`config.mk`:
```
export PLATFORM = ihp-sg13g2
export DESIGN_NAME = avmm_rail_ctrl_flat
export DESIGN_NICKNAME = d
export VERILOG_FILES = /design/src/rtl/avmm_rail_ctrl_if.sv /design/src/rtl/avmm_rail_ctrl.sv /design/src/flat_wrapper.sv
export SDC_FILE = /design/constraint.sdc
export NUM_CORES = 1
export LEC_CHECK = 0
export BUFFER_PORTS_ARGS = -buffer_cell sg13g2_buf_2
export CELL_PAD_IN_SITES_DETAIL_PLACEMENT = 1
export CELL_PAD_IN_SITES_GLOBAL_PLACEMENT = 1
export CORE_UTILIZATION = 44
export CTS_CLUSTER_SIZE = 6
export DETAILED_ROUTE_END_ITERATION = 10
export PLACE_DENSITY_LB_ADDON = 0.15
export SETUP_SLACK_MARGIN = 0.1
export SLEW_MARGIN = 15
export SYNTH_ARGS = -nofsm -noshare
export SYNTH_HDL_FRONTEND = slang
export SYNTH_SLANG_ARGS = --single-unit
```
`constraint.sdc`:
```
create_clock -name clk_i -period 2.8 [get_ports clk_i]
set_clock_uncertainty 0.2 [all_clocks]
set_input_delay 0.7 -clock clk_i [delete_from_list [all_inputs] [get_ports clk_i]]
set_output_delay 0.7 -clock clk_i [all_outputs]
set_load 0.01 [all_outputs]
```
`src/rtl/avmm_rail_ctrl_if.sv`:
```
// Avalon-MM command/response bundle between the power-sequencer master and
// the avmm_rail_ctrl slave register bank.
interface avmm_rail_ctrl_if #(
    parameter int unsigned P_ADDRSIZE = 8,
    parameter int unsigned P_DATASIZE = 32
) ();
    logic                  avs_s0_read;
    logic                  avs_s0_write;
    logic                  avs_s0_waitrequest;
    logic [P_ADDRSIZE-1:0] avs_s0_address;
    logic [P_DATASIZE-1:0] avs_s0_writedata;
    logic [P_DATASIZE-1:0] avs_s0_readdata;

    modport master (
        output avs_s0_read,
        output avs_s0_write,
        output avs_s0_address,
        output avs_s0_writedata,
        input  avs_s0_waitrequest,
        input  avs_s0_readdata
    );

    modport slave (
        input  avs_s0_read,
        input  avs_s0_write,
        input  avs_s0_address,
        input  avs_s0_writedata,
        output avs_s0_waitrequest,
        output avs_s0_readdata
    );
endinterface

```
`src/rtl/avmm_rail_ctrl.sv`:
```
// Avalon-MM rail controller: CTRL drives rail enables, STATUS returns synchronized PG,
// per-rail timers latch sticky faults. Define RAIL_FAULT_SHUTDOWN_EN to drop a rail on fault.
module avmm_rail_ctrl #(
    parameter int unsigned P_ADDRSIZE  = 8,
    parameter int unsigned P_DATASIZE  = 32,
    parameter int unsigned P_NUM_RAILS = 4,
    parameter int unsigned P_TIMEOUT   = 1000
) (
    input  logic                   clk_i,
    input  logic                   rst_i,
    avmm_rail_ctrl_if.slave        avs,
    output logic [P_NUM_RAILS-1:0] rail_en_o,
    input  logic [P_NUM_RAILS-1:0] rail_pg_i,
    output logic                   fault_any_o
);
    localparam int unsigned TW = $clog2(P_TIMEOUT + 1);
    localparam logic [TW-1:0] TMAX = TW'(P_TIMEOUT);

    localparam logic [P_ADDRSIZE-1:0] A_CTRL   = P_ADDRSIZE'(0);
    localparam logic [P_ADDRSIZE-1:0] A_STATUS = P_ADDRSIZE'(1);
    localparam logic [P_ADDRSIZE-1:0] A_FAULT  = P_ADDRSIZE'(2);
    localparam logic [P_ADDRSIZE-1:0] A_ID     = P_ADDRSIZE'(3);
    localparam logic [P_DATASIZE-1:0] ID_VAL   = P_DATASIZE'(32'h5EC0_0000 | P_NUM_RAILS);

    typedef enum logic {
        ST_IDLE = 1'b0,
        ST_ACK  = 1'b1
    } state_t;

    state_t                 state_q;
    logic                   waitreq_q;
    logic [P_DATASIZE-1:0]  rdata_q;
    logic                   cmd_we_q;
    logic [P_ADDRSIZE-1:0]  cmd_addr_q;
    logic [P_NUM_RAILS-1:0] cmd_wdata_q;
    logic [P_NUM_RAILS-1:0] ctrl_q;
    logic [P_NUM_RAILS-1:0] fault_q;
    logic                   fault_any_q;
    logic [P_NUM_RAILS-1:0] pg_meta_q;
    logic [P_NUM_RAILS-1:0] pg_sync_q;
    logic [TW-1:0]          timer_q [P_NUM_RAILS];

    logic                   ctrl_wr;
    logic                   fault_wr;
    logic [P_NUM_RAILS-1:0] ctrl_rise;
    logic [P_NUM_RAILS-1:0] fault_w1c;
    logic [P_NUM_RAILS-1:0] fault_set;
    logic [P_NUM_RAILS-1:0] ctrl_d;
    logic [P_NUM_RAILS-1:0] fault_d;
    logic [TW-1:0]          timer_d [P_NUM_RAILS];
    logic [P_DATASIZE-1:0]  rdata_mux;

    always_comb begin
        ctrl_wr   = (state_q == ST_ACK) && cmd_we_q && (cmd_addr_q == A_CTRL);
        fault_wr  = (state_q == ST_ACK) && cmd_we_q && (cmd_addr_q == A_FAULT);
        ctrl_rise = ctrl_wr ? (cmd_wdata_q & ~ctrl_q) : '0;
        fault_w1c = fault_wr ? cmd_wdata_q : '0;
        fault_set = '0;
        for (int unsigned i = 0; i < P_NUM_RAILS; i++) begin
            if (!ctrl_q[i] || pg_sync_q[i] || ctrl_rise[i]) begin
                timer_d[i] = '0;
            end else if (timer_q[i] == TMAX) begin
                timer_d[i] = TMAX;
            end else begin
                timer_d[i] = timer_q[i] + 1'b1;
            end
            // Level-sensitive while saturated, so a W1C cannot clear a fault whose cause persists.
            fault_set[i] = (timer_d[i] == TMAX);
        end
        fault_d = (fault_q & ~fault_w1c) | fault_set;
        ctrl_d  = ctrl_wr ? cmd_wdata_q : ctrl_q;
`ifdef RAIL_FAULT_SHUTDOWN_EN
        ctrl_d  = ctrl_d & ~fault_set;
`endif
    end

    always_comb begin
        rdata_mux = '0;
        case (avs.avs_s0_address)
            A_CTRL:   rdata_mux = P_DATASIZE'(ctrl_q);
            A_STATUS: rdata_mux = P_DATASIZE'(pg_sync_q);
            A_FAULT:  rdata_mux = P_DATASIZE'(fault_q);
            A_ID:     rdata_mux = ID_VAL;
            default:  rdata_mux = '0;
        endcase
    end

    always_ff @(posedge clk_i or posedge rst_i) begin
        if (rst_i) begin
            state_q     <= ST_IDLE;
            waitreq_q   <= 1'b1;
            rdata_q     <= '0;
            cmd_we_q    <= 1'b0;
            cmd_addr_q  <= '0;
            cmd_wdata_q <= '0;
            ctrl_q      <= '0;
            fault_q     <= '0;
            fault_any_q <= 1'b0;
            pg_meta_q   <= '0;
            pg_sync_q   <= '0;
            timer_q     <= '{default: '0};
        end else begin
            pg_meta_q   <= rail_pg_i;
            pg_sync_q   <= pg_meta_q;
            timer_q     <= timer_d;
            ctrl_q      <= ctrl_d;
            fault_q     <= fault_d;
            fault_any_q <= |fault_q;
            case (state_q)
                ST_IDLE: begin
                    if (avs.avs_s0_read || avs.avs_s0_write) begin
                        state_q     <= ST_ACK;
                        waitreq_q   <= 1'b0;
                        rdata_q     <= rdata_mux;
                        cmd_we_q    <= avs.avs_s0_write;
                        cmd_addr_q  <= avs.avs_s0_address;
                        cmd_wdata_q <= avs.avs_s0_writedata[P_NUM_RAILS-1:0];
                    end
                end
                ST_ACK: begin
                    state_q   <= ST_IDLE;
                    waitreq_q <= 1'b1;
                end
                default: begin
                    state_q   <= ST_IDLE;
                    waitreq_q <= 1'b1;
                end
            endcase
        end
    end

    assign avs.avs_s0_waitrequest = waitreq_q;
    assign avs.avs_s0_readdata    = rdata_q;
    assign rail_en_o              = ctrl_q;
    assign fault_any_o            = fault_any_q;
endmodule

```
`src/flat_wrapper.sv`:
```
// flat-port wrapper written by rule: the top's interface ports become plain ports
module avmm_rail_ctrl_flat 
#(
    parameter int unsigned P_ADDRSIZE  = 8,
    parameter int unsigned P_DATASIZE  = 32,
    parameter int unsigned P_NUM_RAILS = 4,
    parameter int unsigned P_TIMEOUT   = 1000
)
  (clk_i, rst_i, rail_en_o, rail_pg_i, fault_any_o, avs_avs_s0_read, avs_avs_s0_write, avs_avs_s0_address, avs_avs_s0_writedata, avs_avs_s0_waitrequest, avs_avs_s0_readdata);
  avmm_rail_ctrl_if #(.P_ADDRSIZE(P_ADDRSIZE), .P_DATASIZE(P_DATASIZE)) avs_i ();
  input  logic clk_i;
  input  logic rst_i;
  output logic [P_NUM_RAILS-1:0] rail_en_o;
  input  logic [P_NUM_RAILS-1:0] rail_pg_i;
  output logic fault_any_o;
  input wire logic [$bits(avs_i.avs_s0_read)-1:0] avs_avs_s0_read;
  input wire logic [$bits(avs_i.avs_s0_write)-1:0] avs_avs_s0_write;
  input wire logic [$bits(avs_i.avs_s0_address)-1:0] avs_avs_s0_address;
  input wire logic [$bits(avs_i.avs_s0_writedata)-1:0] avs_avs_s0_writedata;
  output wire logic [$bits(avs_i.avs_s0_waitrequest)-1:0] avs_avs_s0_waitrequest;
  output wire logic [$bits(avs_i.avs_s0_readdata)-1:0] avs_avs_s0_readdata;
  assign avs_i.avs_s0_read = avs_avs_s0_read;
  assign avs_i.avs_s0_write = avs_avs_s0_write;
  assign avs_i.avs_s0_address = avs_avs_s0_address;
  assign avs_i.avs_s0_writedata = avs_avs_s0_writedata;
  assign avs_avs_s0_waitrequest = avs_i.avs_s0_waitrequest;
  assign avs_avs_s0_readdata = avs_i.avs_s0_readdata;
  avmm_rail_ctrl #(.P_ADDRSIZE(P_ADDRSIZE), .P_DATASIZE(P_DATASIZE), .P_NUM_RAILS(P_NUM_RAILS), .P_TIMEOUT(P_TIMEOUT)) u_core (.clk_i(clk_i), .rst_i(rst_i), .avs(avs_i), .rail_en_o(rail_en_o), .rail_pg_i(rail_pg_i), .fault_any_o(fault_any_o));
endmodule
```
### Yosys cells after proc, flatten, opt, wreduce, memory -nomap -nowiden

Cells that the tools add are included.

| cells by class | value |
|---|---|
| bitwise gates (word level) | 6 |
| reductions and logical operators | 20 |
| equality and inequality tests | 13 |
| add/sub/neg operators | 4 |
| muxes and demuxes | 15 |

Operator list:

| cell | count |
|---|---|
| one-hot mux 31 bit (4 select lines) | 1 |
| == test 10 bit, second input constant | 8 |
| two-way mux 10 bit | 8 |
| adder 10 x 1 -> 10 bit, second input constant | 4 |
| == test 8 x 2 -> 1 bit, second input constant | 3 |
| zero test 8 bit | 2 |
| logical OR 1 bit | 9 |
| AND 4 bit | 2 |
| == test 8 x 1 -> 1 bit, second input constant | 1 |
| two-way mux 4 bit | 2 |
| NOT 4 bit | 2 |
| zero test 1 bit | 4 |
| OR 4 bit | 1 |
| one-hot mux 1 bit (2 select lines) | 2 |
| OR reduction 4 bit | 1 |
| logical AND 1 bit | 3 |
| two-way mux 1 bit | 2 |
| != test 2 x 1 -> 1 bit, second input constant | 1 |
| AND reduction 2 bit | 1 |
| NOT 1 bit | 1 |

| storage, ports and cells | value |
|---|---|
| word-level logic and storage cells | 73 |
| output and inout bits | 38 |
| input bits | 48 |
| bits in registers | 104 |

### Longest topological paths before layout

Gate-level depths: netlist of the first run.

| depth | value |
|---|---|
| word-level depth | 7 |
| mapped depth | 6 |
| depth with buffers taken out | 5 |

### Least setup slack after synthesis of the first run

OpenSTA, ideal clock, no wires.

| timing | value |
|---|---|
| kind | input to register |
| from | input avs_avs_s0_write |
| to | register u_core.cmd_addr_q[1] |
| library setup time | 0.122 ns |
| setup slack | 1.193 ns |
| arrival time | 1.285 ns |
| stages on the path | 4 |
| cell sequence | o21ai_1 buf_1 buf_1 mux2_1 |

| on the way | value |
|---|---|
| word-level cells in the longest chain between the ends | 2 |

Ends and longest elaborated chain:

| item | RTL line | RTL |
|---|---|---|
| start, declared | flat_wrapper.sv:17 | `input wire logic [$bits(avs_i.avs_s0_write)-1:0] avs_avs_s0_write;` |
| logical OR 1 bit | avmm_rail_ctrl.sv:111 | `if (avs.avs_s0_read \|\| avs.avs_s0_write) begin` |
| AND reduction 2 bit (no line) | n/a |  |
| end signal, assigned | avmm_rail_ctrl.sv:116 | `cmd_addr_q <= avs.avs_s0_address;` |
| end, declared | avmm_rail_ctrl.sv:34 | `logic [P_ADDRSIZE-1:0] cmd_addr_q;` |

No other way between the ends.
A chain may end at the register's enable or synchronous reset.

### Worst setup path after layout of the first run

| timing | value |
|---|---|
| from | register u_core.rdata_q[28] (netlist: u_core.avs.avs_s0_readdata[28]) |
| to | output avs_avs_s0_readdata[28] |

RTL lines:

| item | RTL line | RTL |
|---|---|---|
| start, declared | avmm_rail_ctrl.sv:32 | `logic [P_DATASIZE-1:0] rdata_q;` |
| start signal, assigned | avmm_rail_ctrl.sv:114 | `rdata_q <= rdata_mux;` |
| end, declared | flat_wrapper.sv:21 | `output wire logic [$bits(avs_i.avs_s0_readdata)-1:0] avs_avs_s0_readdata;` |

No word-level cell between the ends.

==> results of run 1 <==
==> flip-flops by register name, summed over array words and instances (netlist names) <==
register and count:
u_core.fault_q 4, u_core.cmd_we_q 1, u_core.timer_q 40, u_core.avs.avs_s0_waitrequest 1, u_core.cmd_addr_q 8, u_core.fault_any_o 1
u_core.avs.avs_s0_readdata 5, u_core.pg_meta_q 4, u_core.pg_sync_q 4, u_core.cmd_wdata_q 4, u_core.state_q 1, u_core.rail_en_o 4
==> synth_stat cells (all sizes together) <==
cell type	instances	area (sq um)
xnor2	12	174
and2	2	18.1
inv	10	54.4
buf	35	254
and4	5	74.4
nor3	6	54.4
nor2b	6	58.1
nand2b	6	54.4
or3	1	12.7
a22oi	3	32.5
o21ai	10	90.7
nand2	25	181
or4	2	29.0
nand3	11	99.8
a21o	4	50.8
nand4	9	98.0
dfrbpq	77	3770
tielo	1	7.26
mux2	20	363
nor4	7	98.0
xor2	23	334
nor2	46	334
and3	2	25.4
nand3b	3	38.1
a21oi	5	45.4
or2	3	27.2
==> how the worst max path moves through the flow <==
stage                                           endpoint                                       start  slack (ns)
3_5_place_dp   u_core.avs.avs_s0_readdata[2]$_DFFE_PP0P_                            avs_avs_s0_write        0.88
5_1_grt                          avs_avs_s0_readdata[30]  u_core.avs.avs_s0_readdata[28]$_DFFE_PP0P_        1.13
6_report                         avs_avs_s0_readdata[28]  u_core.avs.avs_s0_readdata[28]$_DFFE_PP0P_        1.20
4_1_cts                          avs_avs_s0_readdata[30]  u_core.avs.avs_s0_readdata[28]$_DFFE_PP0P_        1.18
3_3_place_gp   u_core.avs.avs_s0_readdata[2]$_DFFE_PP0P_                            avs_avs_s0_write        0.88
2_1_floorplan  u_core.avs.avs_s0_readdata[0]$_DFFE_PP0P_                                       rst_i        0.35
==> report_power, final <==
group	internal (mW)	switching, mW
Clock	0.433	0.280
Combinational	0.0497	0.0575
Sequential	1.54	0.0215
Total	2.02	0.359
==> metal layers <==
layer   share of wire  GRT usage
Metal2           0.54      0.147
Metal3           0.46     0.0973
Metal4              0          0
Metal5              0          0
==> stage by stage <==
step / setup slack (ns) / util
after floorplan: 0.354 / -
after global placement: 0.881 / 0.480
after detailed placement: 0.876 / 0.480
after CTS: 1.18 / 0.511
after global routing: 1.13 / 0.511
final: 1.20 / 0.511
==> logic make-up after synthesis <==
family                    count (synthesis)  synth area share
AOI/OAI and AO/OA                        22            0.0344
xor gates and xnor gates                 35            0.0796
buffers and inverters                    45            0.0483
DFF                                      77             0.591
muxes                                    20            0.0569
other                                     1           0.00114
and+or+nand+nor                         134             0.189
==> area by class of cell <==
type                            instances  area [sq um]
Clock inverter                          3          16.3
Clock buffer                           17           392
Timing Repair Buffer                   58           504
Inverter                               10          54.4
Multi-Input combinational cell        211          2290
Tie cell                               21           152
Fill cell                             897          6880
Sequential cell                        77          3770
==> metrics.md, run 1 <==
| Metric | Value |
|---|---|
| PD cells | 332 nW/um^2 |
| Via density | 5.73 |
| CP peak stage delay | 0.24 ns |
| Layout Nets | 444 |
| Post-DP HPWL | between 7 and 8 mm |
| Clk buf depth | 2 |
| Max_slew headroom | 0.869 |
| Area growth, synth to finish | 12.6% |
| CTS tree | built |
| Synth Cell Area | between 6000 and 7000 sq um |
| Final Power | 2.38 mW |
| WL Metal2 | 5.43 mm |
| Post-Route WL | 9.99 mm |
| Maximum capacitance violations | 0 |
| Worst flop-to-flop path endpoint | u_core.timer_q[9]$_DFF_PP0_ |
| Die height | 155 microns |
| Failing checks | hold timing, fanout limit |
| Share of cells above drive strength 1 | 0.146 |
| Placed cells | 375 |
| Fin crit share | 0.570 |
| Rows | 31 |
| CP Class | flop to output port |
| Buf+Inv Stages, Crit Path | 1 |
| Vias | about 2.3k |
| Critical path peak fanout | 8 |
| GRT Residual Overflow | 0 |
| Outcome | finished, violations left |
| Worst Hold Depth | 0 |
| Design area | 7190 sq um |
| Reg-to-reg startpoint | u_core.timer_q[0]$_DFF_PP0_ |
| Hold crit path type | flop to flop |
| Synth Warn # | 1 |
| Final Hold Vio Count | 1 |
| Vias in the first global route | 2,599 |
| Max-fanout violation count | 1 |
| Placed Area | 6740 sq um |
| CP top delay family | flip-flops |
| TritonCTS buffer count | 17 |
| Root Buffer | buf_4 |
| Wire per inst | 25.2 microns |
| Worst R2R Setup Slack | 1.50 ns |
| TritonCTS sink count | 77 |
| Hold Startpoint | u_core.pg_meta_q[3]$_DFF_PP0_ |
| Post-synthesis sequential area ratio | 0.591 |
| CP Cell Sequence | buf_2 |
| Final worst path period need | 1.60 ns |
| Max Clk Rate | 627 MHz |
| Critical Path Sink Type | output port |
| Commonest non-fill, non-tap cell in the layout | dfrbpq_1 |
| Syn_area_per_cell | 19.1 sq um |
| Startpoint types | flop |
| Initial Util | 0.454 |
| Hold-critical path endpoint | u_core.pg_sync_q[3]$_DFF_PP0_ |
| Die Area | 24,200 sq um |
| Post-CTS Hold Fix Bufs | 2 |
| Routed wl Metal4 | 0 microns |
| Leakage power | around 430 nW |
| Antenna cells | 0 |
| Initial antenna violation count | 0 |
| Worst-Skew Late Latency | 0.33 ns |
| Io pins | 86 |
| Slowest stage cell, crit path | dfrbpq_1 |
| Initial DRC Count | 80 |
| Clock slew at reported path FFs | around 0.030 ns |
| Die Width | 155 microns |
| Routability cong. | 0.502 |
| Most frequent cells in the layout | dfrbpq_1 (77), nor2_1 (46), buf_2 (36) |
| Final setup violation count | 0 |
| Worst hold margin | -0.00252 ns |
| R2R depth | 5 |
| Post-synth cell types | 30 |
| DRT Pass-1 Iters | 4 |
| First-pass GRT wire length | 16.4 mm |
| Post-cts gate resize count | 0 |
| Largest net degree at the start of global routing | 17 |
| Worst Tran Pin Value | 0.329 ns |
| Crit path depth | 1 |
| Tap Count | 0 |
| Post-Synthesis Cells | 334 |
| Post-CTS Setup Repair Bufs | 0 |
| GRT Overall Usage | 0.0597 |
| Core Area | 14,100 sq um |
| Max-slew violations | 0 |
| Non-filler instance count after layout | 397 |
| H-tree depth | 4 |
| VDD IR max | 4770 uV |
| Flops & latches, synth | 77 |
| DRC Markers | 0 |
| Metal3 wire len | about 4.6 mm |
| Unrepaired setup endpoints after global routing | no |
| Worst EP arrival | roughly 0.70 ns |
| Critical path required time | 1.90 ns |
| IO buf count | 36 |
| Routed Antenna Nets | 0 |
| Setup TNS | 0 ns |
Power figures use the tool's default switching activity.
==> inputs of run 2 (changes only) <==
Settings changed: ABC_AREA from default to 1, CORE_UTILIZATION 44 to 38.
Clock period 2.8 ns to 1.3 ns, I/O delays scaled along.
==> run 2 against run 1 <==
Against the previous run: the run ends with fanout limit, setup timing unresolved; wire length increased by 35%; die area increased by 16%; power increased by 140%; sequential cell count unchanged; via count increased by 42%; sequential share of layout area decreased by 8.9 points; combinational power increased to 6.0 times the previous value; design area increased by 21%; critical path depth increased by 9; area after synthesis increased by 4.4%; core utilization increased by 0.30 points; critical endpoint is now u_core.timer_q[8]$_DFF_PP0_.
==> metrics.md, run 2 <==
| Metric | Value |
|---|---|
| Outcome | finished, violations left (unchanged) |
| Failing checks | fanout limit, setup timing (was hold timing, fanout limit) |
| TritonCTS sink count | 77 (unchanged) |
| Largest cells by area after synthesis | dfrbpq_1 (57%), nand2_1 (6.8%), nor2_1 (6.3%) (was dfrbpq_1 (59%), mux2_1 (5.7%), nor2_1 (5.2%)) |
| Die Width | 167 microns (was 155 microns) |
| VDD IR max | 8200 uV (was 4770 uV) |
| Core Area | 17,000 sq um (was 14,100 sq um) |
| CP Class | flop to flop (was flop to output port) |
| Post-Synthesis Cells | 437 (was 334) |
| Post-synthesis sequential area ratio | 0.566 (was 0.591) |
| Routability cong. | 0.528 (was 0.502) |
| Rows | 34 (was 31) |
| DRC Markers | 0 (unchanged) |
| Critical path peak fanout | 3 (was 8) |
| Io pins | 86 (unchanged) |
| Worst-Skew Late Latency | 0.34 ns (was 0.33 ns) |
| Critical Path Sink Type | flop (was output port) |
| Initial DRC Count | 142 (was 80) |
| Startpoint types | flop (unchanged) |
| Commonest non-fill, non-tap cell in the layout | buf_1 (was dfrbpq_1) |
| Placed Area | 7540 sq um (was 6740 sq um) |
| Max-slew violations | 0 (unchanged) |
| PD cells | 652 nW/um^2 (was 332 nW/um^2) |
| Die Area | 28,000 sq um (was 24,200 sq um) |
| Routed Antenna Nets | 0 (unchanged) |
| Crit path depth | 10 (was 1) |
| Count leader, synth | dfrbpq_1 (unchanged) |
| Initial Util | 0.393 (was 0.454) |
| Most frequent cells in the layout | buf_1 (76), dfrbpq_1 (62), inv_1 (59) (was dfrbpq_1 (77), nor2_1 (46), buf_2 (36)) |
| CP top delay family | simple AND/OR/NAND/NOR gates (was flip-flops) |
| Wire per inst | 22.7 microns (was 25.2 microns) |
| Vias | 3,222 (was 2,276) |
| Xor and xnor area share after synthesis | 0.00218 (was 0.0796) |
| CTS tree | built (unchanged) |
| PnR worst setup slack | -0.0319 ns (was 1.20 ns) |
| R2R depth | 10 (was 5) |
| Synth Warn # | 1 (unchanged) |
| Antenna cells | 0 (unchanged) |
| IO buf count | 36 (unchanged) |
| Layout Nets | 644 (was 444) |
| Compound-Gate Fraction of Synth Area | 0.0694 (was 0.0344) |
| Metal3 wire len | 5.67 mm (was 4.56 mm) |
| CP Cell Sequence | nand3_1 -> nor2_2 -> nand2_2 -> nor2b_2 -> nand2_2 -> nor2b_2 -> buf_1 -> buf_1 -> o21ai_1 -> nor2b_1 (was buf_2) |
| Top FF cell, synth | dfrbpq_1 (unchanged) |
| Syn_area_per_cell | 15.2 sq um (was 19.1 sq um) |
| Final worst path period need | between 1 and 1.5 ns |
| Clock slew at reported path FFs | 0.04 ns (was 0.03 ns) |
| Final Power | 5.68 mW (was 2.38 mW) |
| Share of cells above drive strength 1 | 0.255 (was 0.146) |
| GRT Residual Overflow | 0 (unchanged) |
| Worst hold margin | 0.00668 ns (was -0.00252 ns) |
| Hold crit path type | flop to flop (unchanged) |
| Post-synth cell types | 28 (was 30) |
| Fin crit share | 1.02 |
| Worst EP arrival | 1.35 ns (was 0.70 ns) |
| Post-Route WL | 13.5 mm (was 9.99 mm) |
| Worst Tran Pin Value | 0.210 ns (was 0.329 ns) |
| H-tree depth | 4 (unchanged) |
| Yosys top cell area share | 0.566 (was 0.591) |
| WL Metal2 | 7.58 mm (was 5.43 mm) |
| Root Buffer | buf_4 (unchanged) |
| Maximum capacitance violations | 0 (unchanged) |
| Slowest stage cell, crit path | dfrbpq_2 (was dfrbpq_1) |
| Critical path required time | 1.31 ns (was 1.90 ns) |
| Tap Count | 0 (unchanged) |
| Clk buf depth | 2 (unchanged) |
| DRT Pass-1 Iters | 4 (unchanged) |
| Design area | 8720 sq um (was 7190 sq um) |
| Area leader, netlist | dfrbpq_1 (unchanged) |
| Routed wl Metal4 | 280 microns (was 0 microns) |
| Final Hold Vio Count | 0 (was 1) |
| TritonCTS buffer count | 17 (unchanged) |
| Buf+Inv Stages, Crit Path | 2 (was 1) |
| First-pass GRT wire length | 21.5 mm (was 16.4 mm) |
| Flops & latches, synth | 77 (unchanged) |
| Initial antenna violation count | 0 (unchanged) |
| Max Clk Rate | 751 MHz |
| Unrepaired setup endpoints after global routing | yes (was no) |
| Largest family of logic cells by synthesized area | simple AND/OR/NAND/NOR gates (unchanged) |
| Max reg flops | 40 (unchanged) |
| Die height | 167 microns (was 155 microns) |
| Synth Cell Area | 6660 sq um (was 6380 sq um) |
| Max_slew headroom | 0.916 (was 0.869) |
| Simple-gate area share of the yosys netlist | 0.267 (was 0.189) |
| Leakage power | 504 nW (was 435 nW) |
| Vias in the first global route | 3,547 (was 2,599) |
| Largest net degree at the start of global routing | 17 (unchanged) |
| GRT Overall Usage | 0.0672 (was 0.0597) |
| Area growth, synth to finish | 30.9% (was 12.6%) |
| Final setup violation count | 3 (was 0) |
| Multiplexer share of the synthesized area | 0.00545 (was 0.0569) |
| Most common library cells after synthesis | dfrbpq_1 (77), inv_1 (64), nand2_1 (62) (was dfrbpq_1 (77), nor2_1 (46), buf_1 (35)) |
| Post-DP HPWL | 10.0 mm (was 7.63 mm) |
| Max-fanout violation count | 1 (unchanged) |
| Worst Hold Depth | 0 (unchanged) |
| CP peak stage delay | 0.19 ns (was 0.24 ns) |
| Via density | 5.40 (was 5.73) |
| Top reg by flops | u_core.timer_q (unchanged) |
==> run 2: changes by cell type after synthesis, sizes merged, moves of 16 or more <==
| cell | change |
|---|---|
| a21oi | +17 |
| nor2 | +16 |
| mux2 | -18 |
| nor3 | +21 |
| xor2 | -23 |
| nand2 | +43 |
| inv | +55 |
==> run 2: worst paths after layout <==
kind	slack [ns]	startpoint	to
setup / recovery	-0.03	u_core.timer_q[2]$_DFF_PP0_	u_core.timer_q[8]$_DFF_PP0_
hold / removal	0.007	u_core.pg_meta_q[0]$_DFF_PP0_	u_core.pg_sync_q[0]$_DFF_PP0_
setup reg to reg	-0.03	u_core.timer_q[2]$_DFF_PP0_	u_core.timer_q[8]$_DFF_PP0_
hold reg to reg	0.007	u_core.pg_meta_q[0]$_DFF_PP0_	u_core.pg_sync_q[0]$_DFF_PP0_
max in group asynchronous	0.52	rst_i	u_core.fault_q[3]$_DFF_PP0_
min in group asynchronous	0.03	rst_i	u_core.rail_en_o[0]$_DFFE_PP0P_
==> run 2: cells by family after synthesis <==
| family | Yosys count |
|---|---|
| other | 1 |
| AND/OR/NAND/NOR | 210 |
| multiplexers | 2 |
| flip-flops | 77 |
| buffers and inverters | 97 |
| XOR/XNOR | 1 |
| AO/OA/AOI/OAI | 49 |
==> run 2: report_power, final <==
group	internal [mW]	switching, mW
clock	0.934	0.630
combinational	0.325	0.313
sequential	3.41	0.0685
==> run 2: layer usage <==
metal,vias up,track usage,part of all wire
Metal5,-,0,0
Metal4,0,0.00309,0.021
Metal3,38,0.102,0.42
Metal2,1451,0.172,0.56
Metal1,1733,-,-
==> run 2: per-stage QoR <==
stage	setup TNS (ns)	instances	utilization	worst slack (ns)
3_5_place_dp	-0.601	539	0.445	-0.135
2_1_floorplan	0	457	-	0.108
3_3_place_gp	-0.469	539	0.445	-0.103
5_1_grt	-0.875	597	0.514	-0.130
6_report	-0.0760	597	0.514	-0.0319
4_1_cts	0	587	0.499	0.00420
==> run 2: timing repair <==
action	in CTS	in global routing
hold endpoints to repair	12	0
setup endpoints to repair	23	37
resized for setup	30	47
hold buffers	12	0
setup buffers	16	10
pin swaps	9	20
==> run 2: layout make-up <==
type,instances,area (sq um)
clock inverter,3,16.3
tie,21,152
fill,1184,8240
clock buffer,17,392
timing repair buffer,152,1540
sequential,77,3800
multi-input combinational,262,2450
inverter,65,374
==> inputs of run 3 (changes only) <==
Clock period 1.3 ns to 1.2 ns, I/O delays scaled along.
==> run 3 against run 2 <==
Against the previous run: the run ends with hold timing, fanout limit, setup timing unresolved; cell count up 11%; worst setup slack worse by 0.066 ns; design area grew 8.0%; core utilization increased by 4.1 points; global-route usage up 0.19 points; critical path depth down 2; via count increased by 4.2%; critical endpoint is now u_core.fault_q[2]$_DFF_PP0_.
==> metrics.md, run 3 (same netlist as run 2, synthesis figures left out) <==
| Metric | Value |
|---|---|
| Outcome | finished, violations left (unchanged) |
| Failing checks | hold timing, fanout limit, setup timing (was fanout limit, setup timing) |
| Clock slew at reported path FFs | 0.03 ns (was 0.04 ns) |
| Startpoint types | flop (unchanged) |
| Hold crit path type | flop to flop (unchanged) |
| Leakage power | 462 nW (was 504 nW) |
| Max-slew violations | 0 (unchanged) |
| Rows | 34 (unchanged) |
| Tap Count | 0 (unchanged) |
| Placed Area | 7930 sq um (was 7540 sq um) |
| Clk buf depth | 2 (unchanged) |
| Die height | 167 microns (unchanged) |
| PnR worst setup slack | -0.0977 ns (was -0.0319 ns) |
| Root Buffer | buf_4 (unchanged) |
| Commonest non-fill, non-tap cell in the layout | buf_1 (unchanged) |
| GRT Residual Overflow | 0 (unchanged) |
| TritonCTS sink count | 77 (unchanged) |
| Critical path peak fanout | 4 (was 3) |
| Largest net degree at the start of global routing | 17 (unchanged) |
| Worst Tran Pin Value | 0.214 ns (was 0.210 ns) |
| Final Hold Vio Count | 1 (was 0) |
| Fin crit share | 1.08 (was 1.02) |
| Area growth, synth to finish | 41.4% (was 30.9%) |
| GRT Overall Usage | 0.0691 (was 0.0672) |
| Final Power | 6.47 mW (was 5.68 mW) |
| CP Class | flop to flop (unchanged) |
| VDD IR max | 17,700 uV (was 8200 uV) |
| Max_slew headroom | 0.915 (was 0.916) |
| Routed Antenna Nets | 0 (unchanged) |
| Layout Nets | 698 (was 644) |
| Critical path required time | 1.22 ns (was 1.31 ns) |
| Initial Util | 0.393 (unchanged) |
| TritonCTS buffer count | 17 (unchanged) |
| Max-fanout violation count | 1 (unchanged) |
| DRT Pass-1 Iters | 4 (unchanged) |
| Unrepaired setup endpoints after global routing | yes (unchanged) |
| Via density | 5.06 (was 5.40) |
| Initial antenna violation count | 0 (unchanged) |
| PD cells | 687 nW/um^2 (was 652 nW/um^2) |
| Die Area | 28,000 sq um (unchanged) |
| Maximum capacitance violations | 0 (unchanged) |
| Top reg by flops | u_core.timer_q (unchanged) |
| Io pins | 86 (unchanged) |
| Routability cong. | 0.531 (was 0.528) |
| Post-Route WL | 14.4 mm (was 13.5 mm) |
| H-tree depth | 4 (unchanged) |
| First-pass GRT wire length | 22.0 mm (was 21.5 mm) |
| Critical Path Sink Type | flop (unchanged) |
| Worst hold margin | -0.00234 ns (was 0.00668 ns) |
| Share of cells above drive strength 1 | 0.259 (was 0.255) |
| Final setup violation count | 14 (was 3) |
| Vias | 3,357 (was 3,222) |
| Wire per inst | 21.7 microns (was 22.7 microns) |
| Max reg flops | 40 (unchanged) |
| Post-DP HPWL | 10.4 mm (was 10.0 mm) |
| Die Width | 167 microns (unchanged) |
| Max Clk Rate | 771 MHz (was 751 MHz) |
| CTS tree | built (unchanged) |
| Initial DRC Count | 96 (was 142) |
| DRC Markers | 0 (unchanged) |
| Final worst path period need | 1.30 ns (was 1.33 ns) |
| Vias in the first global route | 3,569 (was 3,547) |
| Core Area | 17,000 sq um (unchanged) |
| Antenna cells | 0 (unchanged) |
| Worst-Skew Late Latency | 0.34 ns (about the same) |
| Worst EP arrival | 1.32 ns (was 1.35 ns) |
| Most frequent cells in the layout | buf_1 (131), dfrbpq_1 (60), inv_1 (53) (was buf_1 (76), dfrbpq_1 (62), inv_1 (59)) |
| Design area | 9420 sq um (was 8720 sq um) |
| IO buf count | 36 (unchanged) |
==> run 3: final timing paths <==
path	end	depth (start not counted)	slack, ns	startpoint
max	u_core.fault_q[2]$_DFF_PP0_	8	-0.1	u_core.timer_q[18]$_DFF_PP0_
min	u_core.pg_sync_q[2]$_DFF_PP0_	0	-0.002	u_core.pg_meta_q[2]$_DFF_PP0_
max reg2reg	u_core.fault_q[2]$_DFF_PP0_	8	-0.1	u_core.timer_q[18]$_DFF_PP0_
min reg2reg	u_core.pg_sync_q[2]$_DFF_PP0_	0	-0.002	u_core.pg_meta_q[2]$_DFF_PP0_
max in group asynchronous	u_core.timer_q[23]$_DFF_PP0_	5	0.15	rst_i
min in group asynchronous	u_core.pg_meta_q[2]$_DFF_PP0_	3	0.37	rst_i
==> run 3: repair_timing <==
action | in CTS | in global routing
hold buffers | 14 | 2
pin swaps | 13 | 22
setup endpoints to repair | 40 | 67
setup buffers | 17 | 17
gates resized for setup | 41 | 52
hold endpoints to repair | 14 | 2
==> run 3: per-layer routing <==
layer | wire length, microns | vias to the layer above | track usage
Metal1 | - | 1865 | -
Metal2 | 8410 | 1473 | 0.184
Metal3 | 5900 | 19 | 0.102
Metal5 | 0 | - | 0
Metal4 | 86 | 0 | 0
==> run 3: power by group <==
group / switching [mW] / internal, mW
logic: 0.372 / 0.454
registers: 0.0831 / 3.70
clock network: 0.734 / 1.12
total: 1.19 / 5.28
==> run 3: layout make-up <==
cell class	count	area [sq um]
Multi-Input combinational cell	262	2470
Tie cell	21	152
Fill cell	1201	7550
Sequential cell	77	3800
Clock buffer	29	479
Timing Repair Buffer	206	2100
Inverter	65	403
Clock inverter	3	16.3
==> run 3: worst max-delay path, stage by stage (launching register included) <==
cell and delay [ns]:
dfrbpq_1 0.23, inv_1 0.09, nor3_1 0.15, a21oi_1 0.13, nor3_1 0.12, nand2_1 0.07, nor2b_1 0.08, nand2_1 0.06
nand2_1 0.04
==> run 3: through the flow <==
step                setup slack, ns  instances  setup TNS (ns)  hold WS [ns]  utilization
detailed placement           -0.180        581           -1.28       -0.0137        0.467
floorplan                    0.0126        457               0       -0.0164            -
CTS                         -0.0744        644          -0.793      0.000774        0.535
global placement             -0.163        581          -0.941       -0.0149        0.467
finish                      -0.0977        663          -0.676      -0.00234        0.555
global route                 -0.206        663           -2.47       0.00504        0.555
